--- config.mk ---
export PLATFORM = asap7
export DESIGN_NAME = debounce_multi
export DESIGN_NICKNAME = d
export VERILOG_FILES = /design/src/rtl/debounce_multi.sv
export SDC_FILE = /design/constraint.sdc
export NUM_CORES = 1
export LEC_CHECK = 0
export ABC_CLOCK_PERIOD_IN_PS = 860
export BUFFER_PORTS_ARGS = -buffer_cell BUFx2_ASAP7_75t_R
export CELL_PAD_IN_SITES_DETAIL_PLACEMENT = 1
export CELL_PAD_IN_SITES_GLOBAL_PLACEMENT = 2
export CORE_MARGIN = 0.75
export CORE_UTILIZATION = 35
export CORNER = TC
export DETAILED_ROUTE_END_ITERATION = 8
export PLACE_DENSITY = 0.79
export SETUP_SLACK_MARGIN = 2.0
export SYNTH_ARGS = -nofsm -noshare
export SYNTH_HDL_FRONTEND = slang
export SYNTH_SLANG_ARGS = --single-unit
--- constraint.sdc ---
# times in ps, capacitances in fF
create_clock -name clk -period 860 [get_ports clk]
set_input_delay 172 -clock clk [delete_from_list [all_inputs] [get_ports clk]]
set_output_delay 172 -clock clk [all_outputs]
set_load 5 [all_outputs]
--- src/rtl/debounce_multi.sv ---
// Multi-channel active-low key debouncer: per-channel synchroniser, retriggerable
// make/break FSM with press (term) and release (rel) strobes, plus a priority summary.
module debounce_multi #(
  parameter int CHANNELS     = 4,
  parameter int DURATION     = 1000000,
  parameter int SAMPLE_POINT = 500000,
  parameter int IDX_W        = 2
) (
  input  logic                clk,
  input  logic                rst,
  input  logic [CHANNELS-1:0] a,
  output logic [CHANNELS-1:0] qbar,
  output logic [CHANNELS-1:0] term,
  output logic [CHANNELS-1:0] rel,
  output logic                term_any,
  output logic [IDX_W-1:0]    term_idx
);

  localparam int CW = $clog2(DURATION + 1);
  localparam logic [CW-1:0] DUR_C = CW'(DURATION);
  localparam logic [CW-1:0] SP_C  = CW'(SAMPLE_POINT);
  localparam logic [CW-1:0] ONE_C = {{(CW-1){1'b0}}, 1'b1};

  typedef enum logic [1:0] {
    IDLE  = 2'd0,
    MAKE  = 2'd1,
    HELD  = 2'd2,
    BREAK = 2'd3
  } state_t;

  logic [CHANNELS-1:0] sync1_r, a_s_r, a_d_r;
  logic [CHANNELS-1:0] fall_s, rise_s;
  state_t              state_r    [CHANNELS];
  state_t              state_nx_s [CHANNELS];
  logic [CW-1:0]       count_r    [CHANNELS];
  logic [CW-1:0]       count_nx_s [CHANNELS];
  logic [CHANNELS-1:0] qbar_r, qbar_nx_s;
  logic [CHANNELS-1:0] term_r, term_nx_s;
  logic [CHANNELS-1:0] rel_r, rel_nx_s;
  logic [CHANNELS-1:0] armed_r, armed_nx_s;
  logic [IDX_W-1:0]    term_idx_s;

  // Two-flop synchroniser plus a third stage for edge detection (idles released).
  always_ff @(posedge clk or posedge rst) begin
    if (rst) begin
      sync1_r <= '1;
      a_s_r   <= '1;
      a_d_r   <= '1;
    end else begin
      sync1_r <= a;
      a_s_r   <= sync1_r;
      a_d_r   <= a_s_r;
    end
  end

  assign fall_s = a_d_r & ~a_s_r;
  assign rise_s = ~a_d_r & a_s_r;

  // Per-channel state, counter and registered outputs.
  always_ff @(posedge clk or posedge rst) begin
    if (rst) begin
      for (int i = 0; i < CHANNELS; i++) begin
        state_r[i] <= IDLE;
        count_r[i] <= '0;
      end
      qbar_r  <= '1;
      term_r  <= '0;
      rel_r   <= '0;
      armed_r <= '0;
    end else begin
      for (int i = 0; i < CHANNELS; i++) begin
        state_r[i] <= state_nx_s[i];
        count_r[i] <= count_nx_s[i];
      end
      qbar_r  <= qbar_nx_s;
      term_r  <= term_nx_s;
      rel_r   <= rel_nx_s;
      armed_r <= armed_nx_s;
    end
  end

  // Next-state logic: make window qualifies presses, break window qualifies releases.
  always_comb begin
    qbar_nx_s  = qbar_r;
    term_nx_s  = '0;
    rel_nx_s   = '0;
    armed_nx_s = armed_r;
    for (int i = 0; i < CHANNELS; i++) begin
      state_nx_s[i] = state_r[i];
      count_nx_s[i] = count_r[i];
      case (state_r[i])
        IDLE: begin
          qbar_nx_s[i]  = 1'b1;
          count_nx_s[i] = '0;
          if (fall_s[i]) begin
            state_nx_s[i] = MAKE;
            count_nx_s[i] = ONE_C;
            qbar_nx_s[i]  = 1'b0;
          end else begin
            state_nx_s[i] = IDLE;
          end
        end
        MAKE: begin
          if (fall_s[i]) begin
            count_nx_s[i] = ONE_C;
          end else if (count_r[i] == DUR_C) begin
            count_nx_s[i] = '0;
            if (!a_s_r[i]) begin
              state_nx_s[i] = HELD;
            end else begin
              // Window ended released: a qualified press still owes its release strobe.
              state_nx_s[i] = IDLE;
              qbar_nx_s[i]  = 1'b1;
              rel_nx_s[i]   = armed_r[i];
              armed_nx_s[i] = 1'b0;
            end
          end else begin
            count_nx_s[i] = count_r[i] + ONE_C;
            if (((count_r[i] + ONE_C) == SP_C) && !a_s_r[i]) begin
              term_nx_s[i]  = 1'b1;
              armed_nx_s[i] = 1'b1;
            end else begin
              term_nx_s[i] = 1'b0;
            end
          end
        end
        HELD: begin
          qbar_nx_s[i]  = 1'b0;
          count_nx_s[i] = '0;
          if (rise_s[i]) begin
            state_nx_s[i] = BREAK;
            count_nx_s[i] = ONE_C;
          end else begin
            state_nx_s[i] = HELD;
          end
        end
        BREAK: begin
          qbar_nx_s[i] = 1'b0;
          if (fall_s[i] || rise_s[i]) begin
            count_nx_s[i] = ONE_C;
          end else if (count_r[i] == DUR_C) begin
            count_nx_s[i] = '0;
            if (a_s_r[i]) begin
              state_nx_s[i] = IDLE;
              qbar_nx_s[i]  = 1'b1;
              rel_nx_s[i]   = 1'b1;
              armed_nx_s[i] = 1'b0;
            end else begin
              state_nx_s[i] = HELD;
            end
          end else begin
            count_nx_s[i] = count_r[i] + ONE_C;
          end
        end
        default: begin
          state_nx_s[i] = IDLE;
          count_nx_s[i] = '0;
          qbar_nx_s[i]  = 1'b1;
          armed_nx_s[i] = 1'b0;
        end
      endcase
    end
  end

  // Lowest-index channel wins the summary; scan high to low so low indices override.
  always_comb begin
    term_idx_s = '0;
    for (int i = CHANNELS - 1; i >= 0; i--) begin
      term_idx_s = term_r[i] ? IDX_W'(i) : term_idx_s;
    end
  end

  assign qbar     = qbar_r;
  assign term     = term_r;
  assign rel      = rel_r;
  assign term_any = |term_r;
  assign term_idx = term_idx_s;

endmodule

==> results of run 1 <==
worst register-to-register path, stage by stage (launching register included):
cell and delay [ps]:
DFFASRHQNx1 83, OR5x1 77, OR3x1 59, OR3x1 48
OR3x1 48, OR3x1 42, XNOR2x1 14, AND2x2 21
metrics by stage:
| step | instance area, um2 | cells | setup slack [ps] | utilization |
|---|---|---|---|---|
| 2_1_floorplan | 93.9 | 724 | 220 | - |
| 3_3_place_gp | 97.8 | 845 | 461 | 0.392 |
| 3_5_place_dp | 97.8 | 845 | 454 | 0.392 |
| 4_1_cts | 103 | 877 | 446 | 0.414 |
| 5_1_grt | 103 | 877 | 438 | 0.414 |
| 6_report | 103 | 877 | 449 | 0.414 |
power by group:
group	internal [mW]	switching (mW)	total, mW
sequential	0.122	0.0162	0.138
clock	0.124	0.0679	0.192
combinational	0.0251	0.0263	0.0515
total	0.271	0.110	0.381
per-layer routing:
| metal | global-route usage | vias up | share of wire |
|---|---|---|---|
| M1 | - | 2266 | - |
| M2 | 0.154 | 3449 | 0.41 |
| M3 | 0.143 | 203 | 0.52 |
| M4 | 0.0219 | 24 | 0.059 |
| M5 | 0.0121 | 0 | 0.011 |
| M6 | 0 | 0 | 0 |
| M7 | 0 | - | 0 |
registers in the layout, indices dropped and copies added (netlist names):
name / cells
count_r: 80
rel: 4
a_s_r: 4
armed_r: 4
a_d_r: 4
qbar: 4
state_r: 8
sync1_r: 4
term: 4
placed cells by master, fill, tap and decap left out, drive strengths merged:
master     synthesis  final
DFFASRHQN        116    116
TIEHI              1    116
INV               72     76
AND3              67     67
NAND2             51     51
BUF               16     49
OR3               36     36
AND2              28     28
AND4              24     24
OR2               24     24
OAI21             24     24
OR4               23     23
AO21              23     23
OA21              19     19
NOR2              17     17
XOR2              13     13
XNOR2             12     12
OR5               10     10
AND5               9      9
OA211              8      8
NOR3               5      5
AOI21              5      5
NAND3              2      2
AO32               2      2
AOI211             1      1
MAJ                1      1
layout make-up:
type	count	area (um2)
tie cells	116	5.07
clock inverters	4	0.350
flip-flops and latches	116	44.0
inverters	72	3.18
clock buffers	28	5.21
fillers	1523	146
repair buffers	21	1.60
multi-input cells	404	40.6
well taps	116	3.38
final timing paths:
kind	slack, ps	to	start	cells after the start
setup / recovery	449	count_r[19]	count_r[0]	7
hold / removal	44	a_s_r[1]	sync1_r[1]	1
setup reg to reg	449	count_r[19]	count_r[0]	7
hold reg to reg	44	a_s_r[1]	sync1_r[1]	1
max in group asynchronous	570	a_d_r[2]	rst	3
min in group asynchronous	114	count_r[45]	rst	2
logic make-up (layout without fill, tap and decap cells):
group / Yosys count / after routing
and+or+nand+nor: 296 / 296
xor gates and xnor gates: 25 / 25
other: 1 / 116
AOI/OAI and AO/OA: 82 / 82
DFF: 116 / 116
buffers and inverters: 88 / 125
adders and majority gates: 1 / 1
==> metrics.cfg, run 1 <==
[min_path]
hold_class=reg2reg

[critical_path]
path_cells=OR5x1, OR3x1, OR3x1, OR3x1, OR3x1, XNOR2x1, AND2x2
slowest_delay_ps=83
worstSetupPathType=reg2reg
cp-start-kind=flip-flop
crit_slowest_cell=DFFASRHQNx1
crit_fanout=8
crit_path_frequent_cell=OR3x1
crit_arrival_ps=475
cp.required_ps=924
crit_family=simple AND/OR/NAND/NOR gates
crit_buf_inv=0
cp-end-kind=flip-flop

[yosys]
synthTopCellsByArea=DFFASRHQNx1, AND3x1, NAND2x1, INVx1, OR3x1
seq_area_frac_synth=0.495
ys_ff_latch=116
synth_ff_type=DFFASRHQNx1
syn_avg_cell_area_um2=0.146
synth_compound_area_frac=0.0976
yosys.area.top_type=DFFASRHQNx1
syn_area_um2=88.9
yosysMostFrequentCell=DFFASRHQNx1
synthXorXnorAreaFrac=0.0454
synth_fa_ha_area_frac=0.00148
ys_types=30
ys_warn_count=1
synth_comb_area_leader=simple AND/OR/NAND/NOR gates
yosys.area_share.simple=0.312
synth_commonest_cells=DFFASRHQNx1, INVx1, AND3x1, NAND2x1, OR3x1
synth_top_area_frac=0.495
synthCells=609
ys_async_sr_fraction=1.00

[route]
wl_m3_um=865
m2_length_um=677
drt_first_pass_iters=4
ant_nets=0
drt-vias-per-instance=6.78
wl_per_cell_um=1.89
vias=5942
wl_um=1660
drt_first_iter_violations=125
drc=0
m4_wirelength_um=97

[clocking]
clkLatencyLatePin_ps=84
post_cts_resized=0
ctsHoldBuffers=0
cts_max_level=4
cts_setup_buffers=0
cts_tree=done
cts_root_buffer=BUFx4
cts_max_path_buffers=2
cts.sinks=116
cts-buffers-inserted=17
clkSlewWorstSetupHoldPaths_ps=15

[timing]
finalHoldViolCount=0
worstMarginPinSlew_ps=155
skew_ps=5.94
holdWs_ps=43.9
rsz0062_at_grt=no
max_freq_mhz=2430
setup_violations=0
fin_crit_sh=0.478
period_minus_slack_ps=411
slew_viol_final=0
setup_tns_ps=0
relSlewSlack=0.514

[grt]
grt_pass1_wl_um=2720
track_usage=0.0681
grt_pass1_vias=5731
overflow=0
grt_max_degree=82

[die]
num_io_pins=21
rows=58
coreArea_um2=249
die_w_um=17.4
die_y_um=17.4
start_util=0.356
die-area_um2=304

[placed_design]
dp_hpwl_um=1170
gp_congestion=0.549
io_buffers=20

[power]
peakVddDrop_v=0.00155
p_leak_nw=74.3
power_density_mw_per_mm2=3690
p_total_mw=0.381

[cells_and_area]
final_layout_size_suffix_gt1_frac=0.208
insertedDiodeCount=0
nets=754
area_delta_synth_final_pct=16.2

[job]
drv_cap=0

[outcome]
status=completed

No activity file was read; power rests on OpenSTA's default activity.
==> run 2: changes to the inputs <==
- ABC_AREA: default -> 1
- ABC_CLOCK_PERIOD_IN_PS: 860 -> 390
- PLACE_DENSITY: 0.79 -> 0.81
- clock period: 860 -> 390 ps (I/O delays scaled with it)
==> metrics.cfg, run 2 <==
[die]
coreArea_um2=348  ; was 249 um2
die-area_um2=409  ; was 304 um2
start_util=0.352  ; was 0.356
die_w_um=20.2  ; was 17.4 um
num_io_pins=21  ; unchanged
rows=69  ; was 58
die_y_um=20.2  ; was 17.4 um

[yosys]
ys_warn_count=1  ; unchanged
synthTopCellsByArea=DFFASRHQNx1, NOR2x1, NAND2x1, INVx1, AND3x1  ; was DFFASRHQNx1, AND3x1, NAND2x1, INVx1, OR3x1
yosysMostFrequentCell=INVx1  ; was DFFASRHQNx1
synth_commonest_cells=INVx1, NOR2x1, DFFASRHQNx1, NAND2x1, AND3x1  ; was DFFASRHQNx1, INVx1, AND3x1, NAND2x1, OR3x1
seq_area_frac_synth=0.359  ; was 0.495
syn_area_um2=123  ; was 88.9 um2
syn_avg_cell_area_um2=0.126  ; was 0.146 um2
ys_ff_latch=116  ; unchanged
synth_top_area_frac=0.359  ; was 0.495
ys_async_sr_fraction=1.00  ; unchanged
synth_ff_type=DFFASRHQNx1  ; unchanged
ys_types=40  ; was 30
yosys.area.top_type=DFFASRHQNx1  ; unchanged
synthCells=971  ; was 609

[cells_and_area]
insertedDiodeCount=0  ; unchanged
fin_cells=1274  ; was 877
nets=1130  ; was 754
multi_input_area_um2=68.9  ; was 40.6 um2
fill_cells=2193  ; was 1523
final_cell_mix=INVx1, NOR2x1, DFFASRHQNx1, TIEHIx1, NAND2x1  ; was DFFASRHQNx1, TIEHIx1, INVx1, AND3x1, NAND2x1
largest_reg_flops=80  ; unchanged
top_regs=count_r (80), state_r (8)  ; unchanged
largest_register=count_r  ; unchanged
fin_util=0.397  ; was 0.414
layout_commonest_cell=INVx1
area_delta_synth_final_pct=12.6  ; was 16.2%
final_layout_size_suffix_gt1_frac=0.191  ; was 0.208
seq_area_um2=44.0  ; unchanged
final_area_um2=138  ; was 103 um2

[timing]
period_minus_slack_ps=345  ; was 411 ps
finalHoldViolCount=0  ; unchanged
worstMarginPinSlew_ps=125  ; was 155 ps
setup_tns_ps=0  ; unchanged
holdWs_ps=10.9  ; was 43.9 ps
setup_violations=0  ; unchanged
slew_viol_final=0  ; unchanged
fin_crit_sh=0.885  ; was 0.478
max_freq_mhz=2900  ; was 2430 MHz
skew_ps=6.35  ; was 5.94 ps
rsz0062_at_grt=no  ; unchanged
relSlewSlack=0.609  ; was 0.514
worst_slack_ps=44.7  ; was 449 ps

[clocking]
cts.sinks=116  ; unchanged
post_cts_resized=0  ; unchanged
cts_tree=done  ; unchanged
clkSlewWorstSetupHoldPaths_ps=14  ; was 15 ps
clkLatencyLatePin_ps=86  ; was 84 ps
cts_root_buffer=BUFx4  ; unchanged
cts-buffers-inserted=17  ; unchanged
cts_max_level=4  ; unchanged
cts_max_path_buffers=2  ; unchanged
cts_setup_buffers=0  ; unchanged

[grt]
m4_usage=0.0164  ; was 0.0219
grt_pass1_vias=7842  ; was 5731
track_usage=0.0759  ; was 0.0681
top_usage_layer=M2  ; unchanged
grt_max_degree=35  ; was 82
use_m2=0.177  ; was 0.154
overflow=0  ; unchanged
use_m3=0.156  ; was 0.143
grt_pass1_wl_um=3950  ; was 2720 um

[route]
drc=0  ; unchanged
drt_first_pass_iters=2  ; was 4
vias=8031  ; was 5942
wl_um=2440  ; was 1660 um
drt_first_iter_violations=141  ; was 125
drt-vias-per-instance=6.30  ; was 6.78
ant_nets=0  ; unchanged
wl_per_cell_um=1.91  ; was 1.89 um

[critical_path]
r2r_slack_ps=45  ; was 449 ps
crit_arrival_ps=410  ; was 475 ps
cp-end-kind=flip-flop  ; unchanged
worstSetupPathType=reg2reg  ; unchanged
cp.required_ps=455  ; was 924 ps
cp-start-kind=flip-flop  ; unchanged
crit_fanout=5  ; was 8

[placed_design]
place_inst=1239  ; was 845
dp_hpwl_um=1960  ; was 1170 um
place_ws_ps=48.9  ; was 454 ps
io_buffers=20  ; unchanged
dpl_cell_area_um2=133  ; was 97.8 um2
gp_congestion=0.575  ; was 0.549

[power]
p_leak_nw=100  ; was 74.3 nW
p_total_mw=0.895  ; was 0.381 mW
power_density_mw_per_mm2=6480  ; was 3690 mW/mm2
peakVddDrop_v=0.00250  ; was 0.00155 V

[job]
drv_cap=0  ; unchanged

[min_path]
hold_class=in2async  ; was reg2reg

[outcome]
status=completed  ; unchanged

-- run 2: cell count changes after synthesis, sizes merged, moves of 14 or more --
cell,delta
AND2,+26
AOI21,+28
INV,+110
NAND2,+74
NAND3,+27
NOR2,+164
OR2,-23
OR3,-30
OR4,-14
XOR2,+17
-- run 2: area by class of cell --
type	count	area share
multi-input cells	655	0.499
flip-flops and latches	116	0.318
inverters	182	0.0588
tie cells	116	0.0367
clock buffers	25	0.0334
well taps	138	0.0291
repair buffers	36	0.0207
clock inverters	6	0.00338
-- run 2: final timing paths --
kind,start,end,cells after the start
max reg2reg,count_r[2],armed_r[3],11
max in group asynchronous,rst,a_s_r[1],3
max,count_r[2],armed_r[3],11
min in group clk,a[2],sync1_r[2],2
min,rst,count_r[77],2
min reg2reg,sync1_r[2],a_s_r[2],1
-- run 2: timing repair --
action / 4_1_cts / 5_1_grt
hold buffers: 4 / 0
setup endpoints to repair: 0 / 0
endpoints found under the hold margin: 4 / 0
-- run 2: critical path, cell delays in order, from the launching register on --
cell and delay [ps]:
DFFASRHQNx1 75, NOR2x1 39, NAND2x2 34, NOR2x2 25, NAND2x2 21, NOR2x1 24
XOR2x2 35, NAND2x1 14, NOR2x1 14, AOI21x1 14, OAI21x1 14, NAND2x2 14
-- run 2: per-layer routing --
metal  vias up  wire, um
M1        3232         -
M2        4566      1030
M3         205      1260
M4          28       108
M5           0        38
M6           0         0
M7           -         0
-- run 2: cell families after synthesis --
logic type | count (synthesis) | share of synthesized area
other | 1 | 0.000357
AO/OA/AOI/OAI | 105 | 0.0987
AND/OR/NAND/NOR | 517 | 0.420
buffers and inverters | 199 | 0.0786
flip-flops | 116 | 0.359
XOR/XNOR | 33 | 0.0433
-- run 2: power by group --
part,switching [mW],internal [mW],total [mW]
combinational,0.109,0.0706,0.180
sequential,0.0421,0.275,0.317
clock,0.152,0.246,0.398
total,0.303,0.592,0.895
==> run 3: changes to the inputs <==
- RECOVER_POWER: default -> 25
- SKIP_CTS_REPAIR_TIMING: default -> 1
==> metrics.cfg, run 3 (same netlist as run 2, synthesis figures left out) <==
[die]
die_w_um=20.2  ; unchanged
die_y_um=20.2  ; unchanged
start_util=0.352  ; unchanged
coreArea_um2=348  ; unchanged
die-area_um2=409  ; unchanged
num_io_pins=21  ; unchanged
rows=69  ; unchanged

[route]
wl_per_cell_um=1.91  ; about the same
drt_first_iter_violations=138  ; was 141
wl_m3_um=1260  ; about the same
m4_wirelength_um=107  ; was 108 um
drt_first_pass_iters=3  ; was 2
m2_length_um=1030  ; about the same
ant_nets=0  ; unchanged
wl_um=2440  ; about the same
vias=8009  ; was 8031
drc=0  ; unchanged
highest_layer=M5  ; unchanged
drt-vias-per-instance=6.29  ; was 6.30

[timing]
setup_violations=0  ; unchanged
relSlewSlack=0.180  ; was 0.609
skew_ps=6.40  ; was 6.35 ps
period_minus_slack_ps=345  ; about the same
max_freq_mhz=2900  ; about the same
rsz0062_at_grt=no  ; unchanged
fin_crit_sh=0.885  ; about the same
setup_tns_ps=0  ; unchanged
finalHoldViolCount=0  ; unchanged
worstMarginPinSlew_ps=262  ; was 125 ps
slew_viol_final=0  ; unchanged

[power]
pwr-share-seq=0.355  ; about the same
p_switching_mw=0.303  ; about the same
peakVddDrop_v=0.00251  ; was 0.00250 V
pwr-share-comb=0.200  ; was 0.201
p_leak_nw=100  ; about the same
swShare=0.339  ; about the same
p_clk_frac=0.445  ; about the same
p_total_mw=0.895  ; about the same
power_density_mw_per_mm2=6490  ; was 6480 mW/mm2
power.internal_mw=0.591  ; was 0.592 mW

[placed_design]
io_buffers=20  ; unchanged
dp_hpwl_um=1960  ; unchanged
gp_congestion=0.575  ; unchanged

[grt]
grt_pass1_vias=7820  ; was 7842
grt_pass1_wl_um=3940  ; was 3950 um
track_usage=0.0759  ; about the same
overflow=0  ; unchanged
grt_max_degree=35  ; unchanged

[cells_and_area]
insertedDiodeCount=0  ; unchanged
nets=1130  ; unchanged
layout_commonest_cell=INVx1  ; unchanged
final_cell_mix=INVx1, NOR2x1, DFFASRHQNx1, TIEHIx1, NAND2x1  ; unchanged
fin_util=0.396  ; was 0.397
largest_register=count_r  ; unchanged
largest_reg_flops=80  ; unchanged
area_delta_synth_final_pct=12.5  ; was 12.6%
top_regs=count_r (80), state_r (8)  ; unchanged
final_layout_size_suffix_gt1_frac=0.190  ; was 0.191

[clocking]
clkLatencyLatePin_ps=86  ; about the same
cts-buffers-inserted=17  ; unchanged
cts_tree=done  ; unchanged
cts_max_level=4  ; unchanged
cts.sinks=116  ; unchanged
clkSlewWorstSetupHoldPaths_ps=15  ; was 14 ps
cts_root_buffer=BUFx4  ; unchanged
cts_max_path_buffers=2  ; unchanged

[critical_path]
cp-start-kind=flip-flop  ; unchanged
crit_fanout=5  ; unchanged
crit_arrival_ps=409  ; was 410 ps
cp-end-kind=flip-flop  ; unchanged
worstSetupPathType=reg2reg  ; unchanged
cp.required_ps=454  ; was 455 ps

[job]
drv_cap=0  ; unchanged

[outcome]
status=completed  ; unchanged

[min_path]
hold_class=in2reg  ; was in2async

[run 3: worst paths after layout]
kind	to	slack, ps	start	depth (start not counted)
worst max-delay path	armed_r[3]	45	count_r[2]	11
worst min register to register	a_s_r[2]	41	sync1_r[2]	1
min in group asynchronous	count_r[79]	55	rst	2
worst min-delay path	sync1_r[0]	11	a[0]	2
max in group asynchronous	a_s_r[1]	109	rst	3
worst max register to register	armed_r[3]	45	count_r[2]	11
[run 3: final cells by class]
| type | instances | area (um2) |
|---|---|---|
| Fill cell | 2197 | 210 |
| Sequential cell | 116 | 44.0 |
| Multi-Input combinational cell | 655 | 68.9 |
| Inverter | 182 | 8.09 |
| Timing Repair Buffer | 36 | 2.76 |
| Clock inverter | 6 | 0.467 |
| Clock buffer | 25 | 4.61 |
| Tie cell | 116 | 5.07 |
| Tap cell | 138 | 4.02 |
[run 3: worst max-delay path: stages (launching register included)]
cell and delay, ps:
DFFASRHQNx1 75, NOR2x1 38, NAND2x2 34, NOR2x2 25, NAND2x2 21, NOR2x1 24
XOR2x2 35, NAND2x1 14, NOR2x1 14, AOI21x1 14, OAI21x1 14, NAND2x2 14
[run 3: stage by stage]
step | setup WS [ps] | hold WS [ps] | std cells | cell area, um2
global placement | 49.7 | 47.1 | 1239 | 133
finish | 44.9 | 11.1 | 1274 | 138
floorplan | 71.1 | 46.6 | 1086 | 128
global route | 31.1 | 3.56 | 1274 | 138
CTS | 46.4 | -11.4 | 1270 | 138
detailed placement | 48.9 | 47.2 | 1239 | 133
[run 3: power by group through the flow]
stage	registers (mW)	clock network [mW]	logic (mW)
finish	0.317	0.398	0.179
global route	0.320	0.420	0.190
CTS	0.318	0.406	0.180
detailed placement	0.323	0	0.179
global placement	0.323	0	0.178
floorplan	0.313	0	0.168
[run 3: metal layers]
layer / global-route usage / vias up
M7: 0 / -
M6: 0 / 0
M5: 0.0200 / 0
M4: 0.0169 / 25
M3: 0.156 / 201
M2: 0.176 / 4551
M1: - / 3232
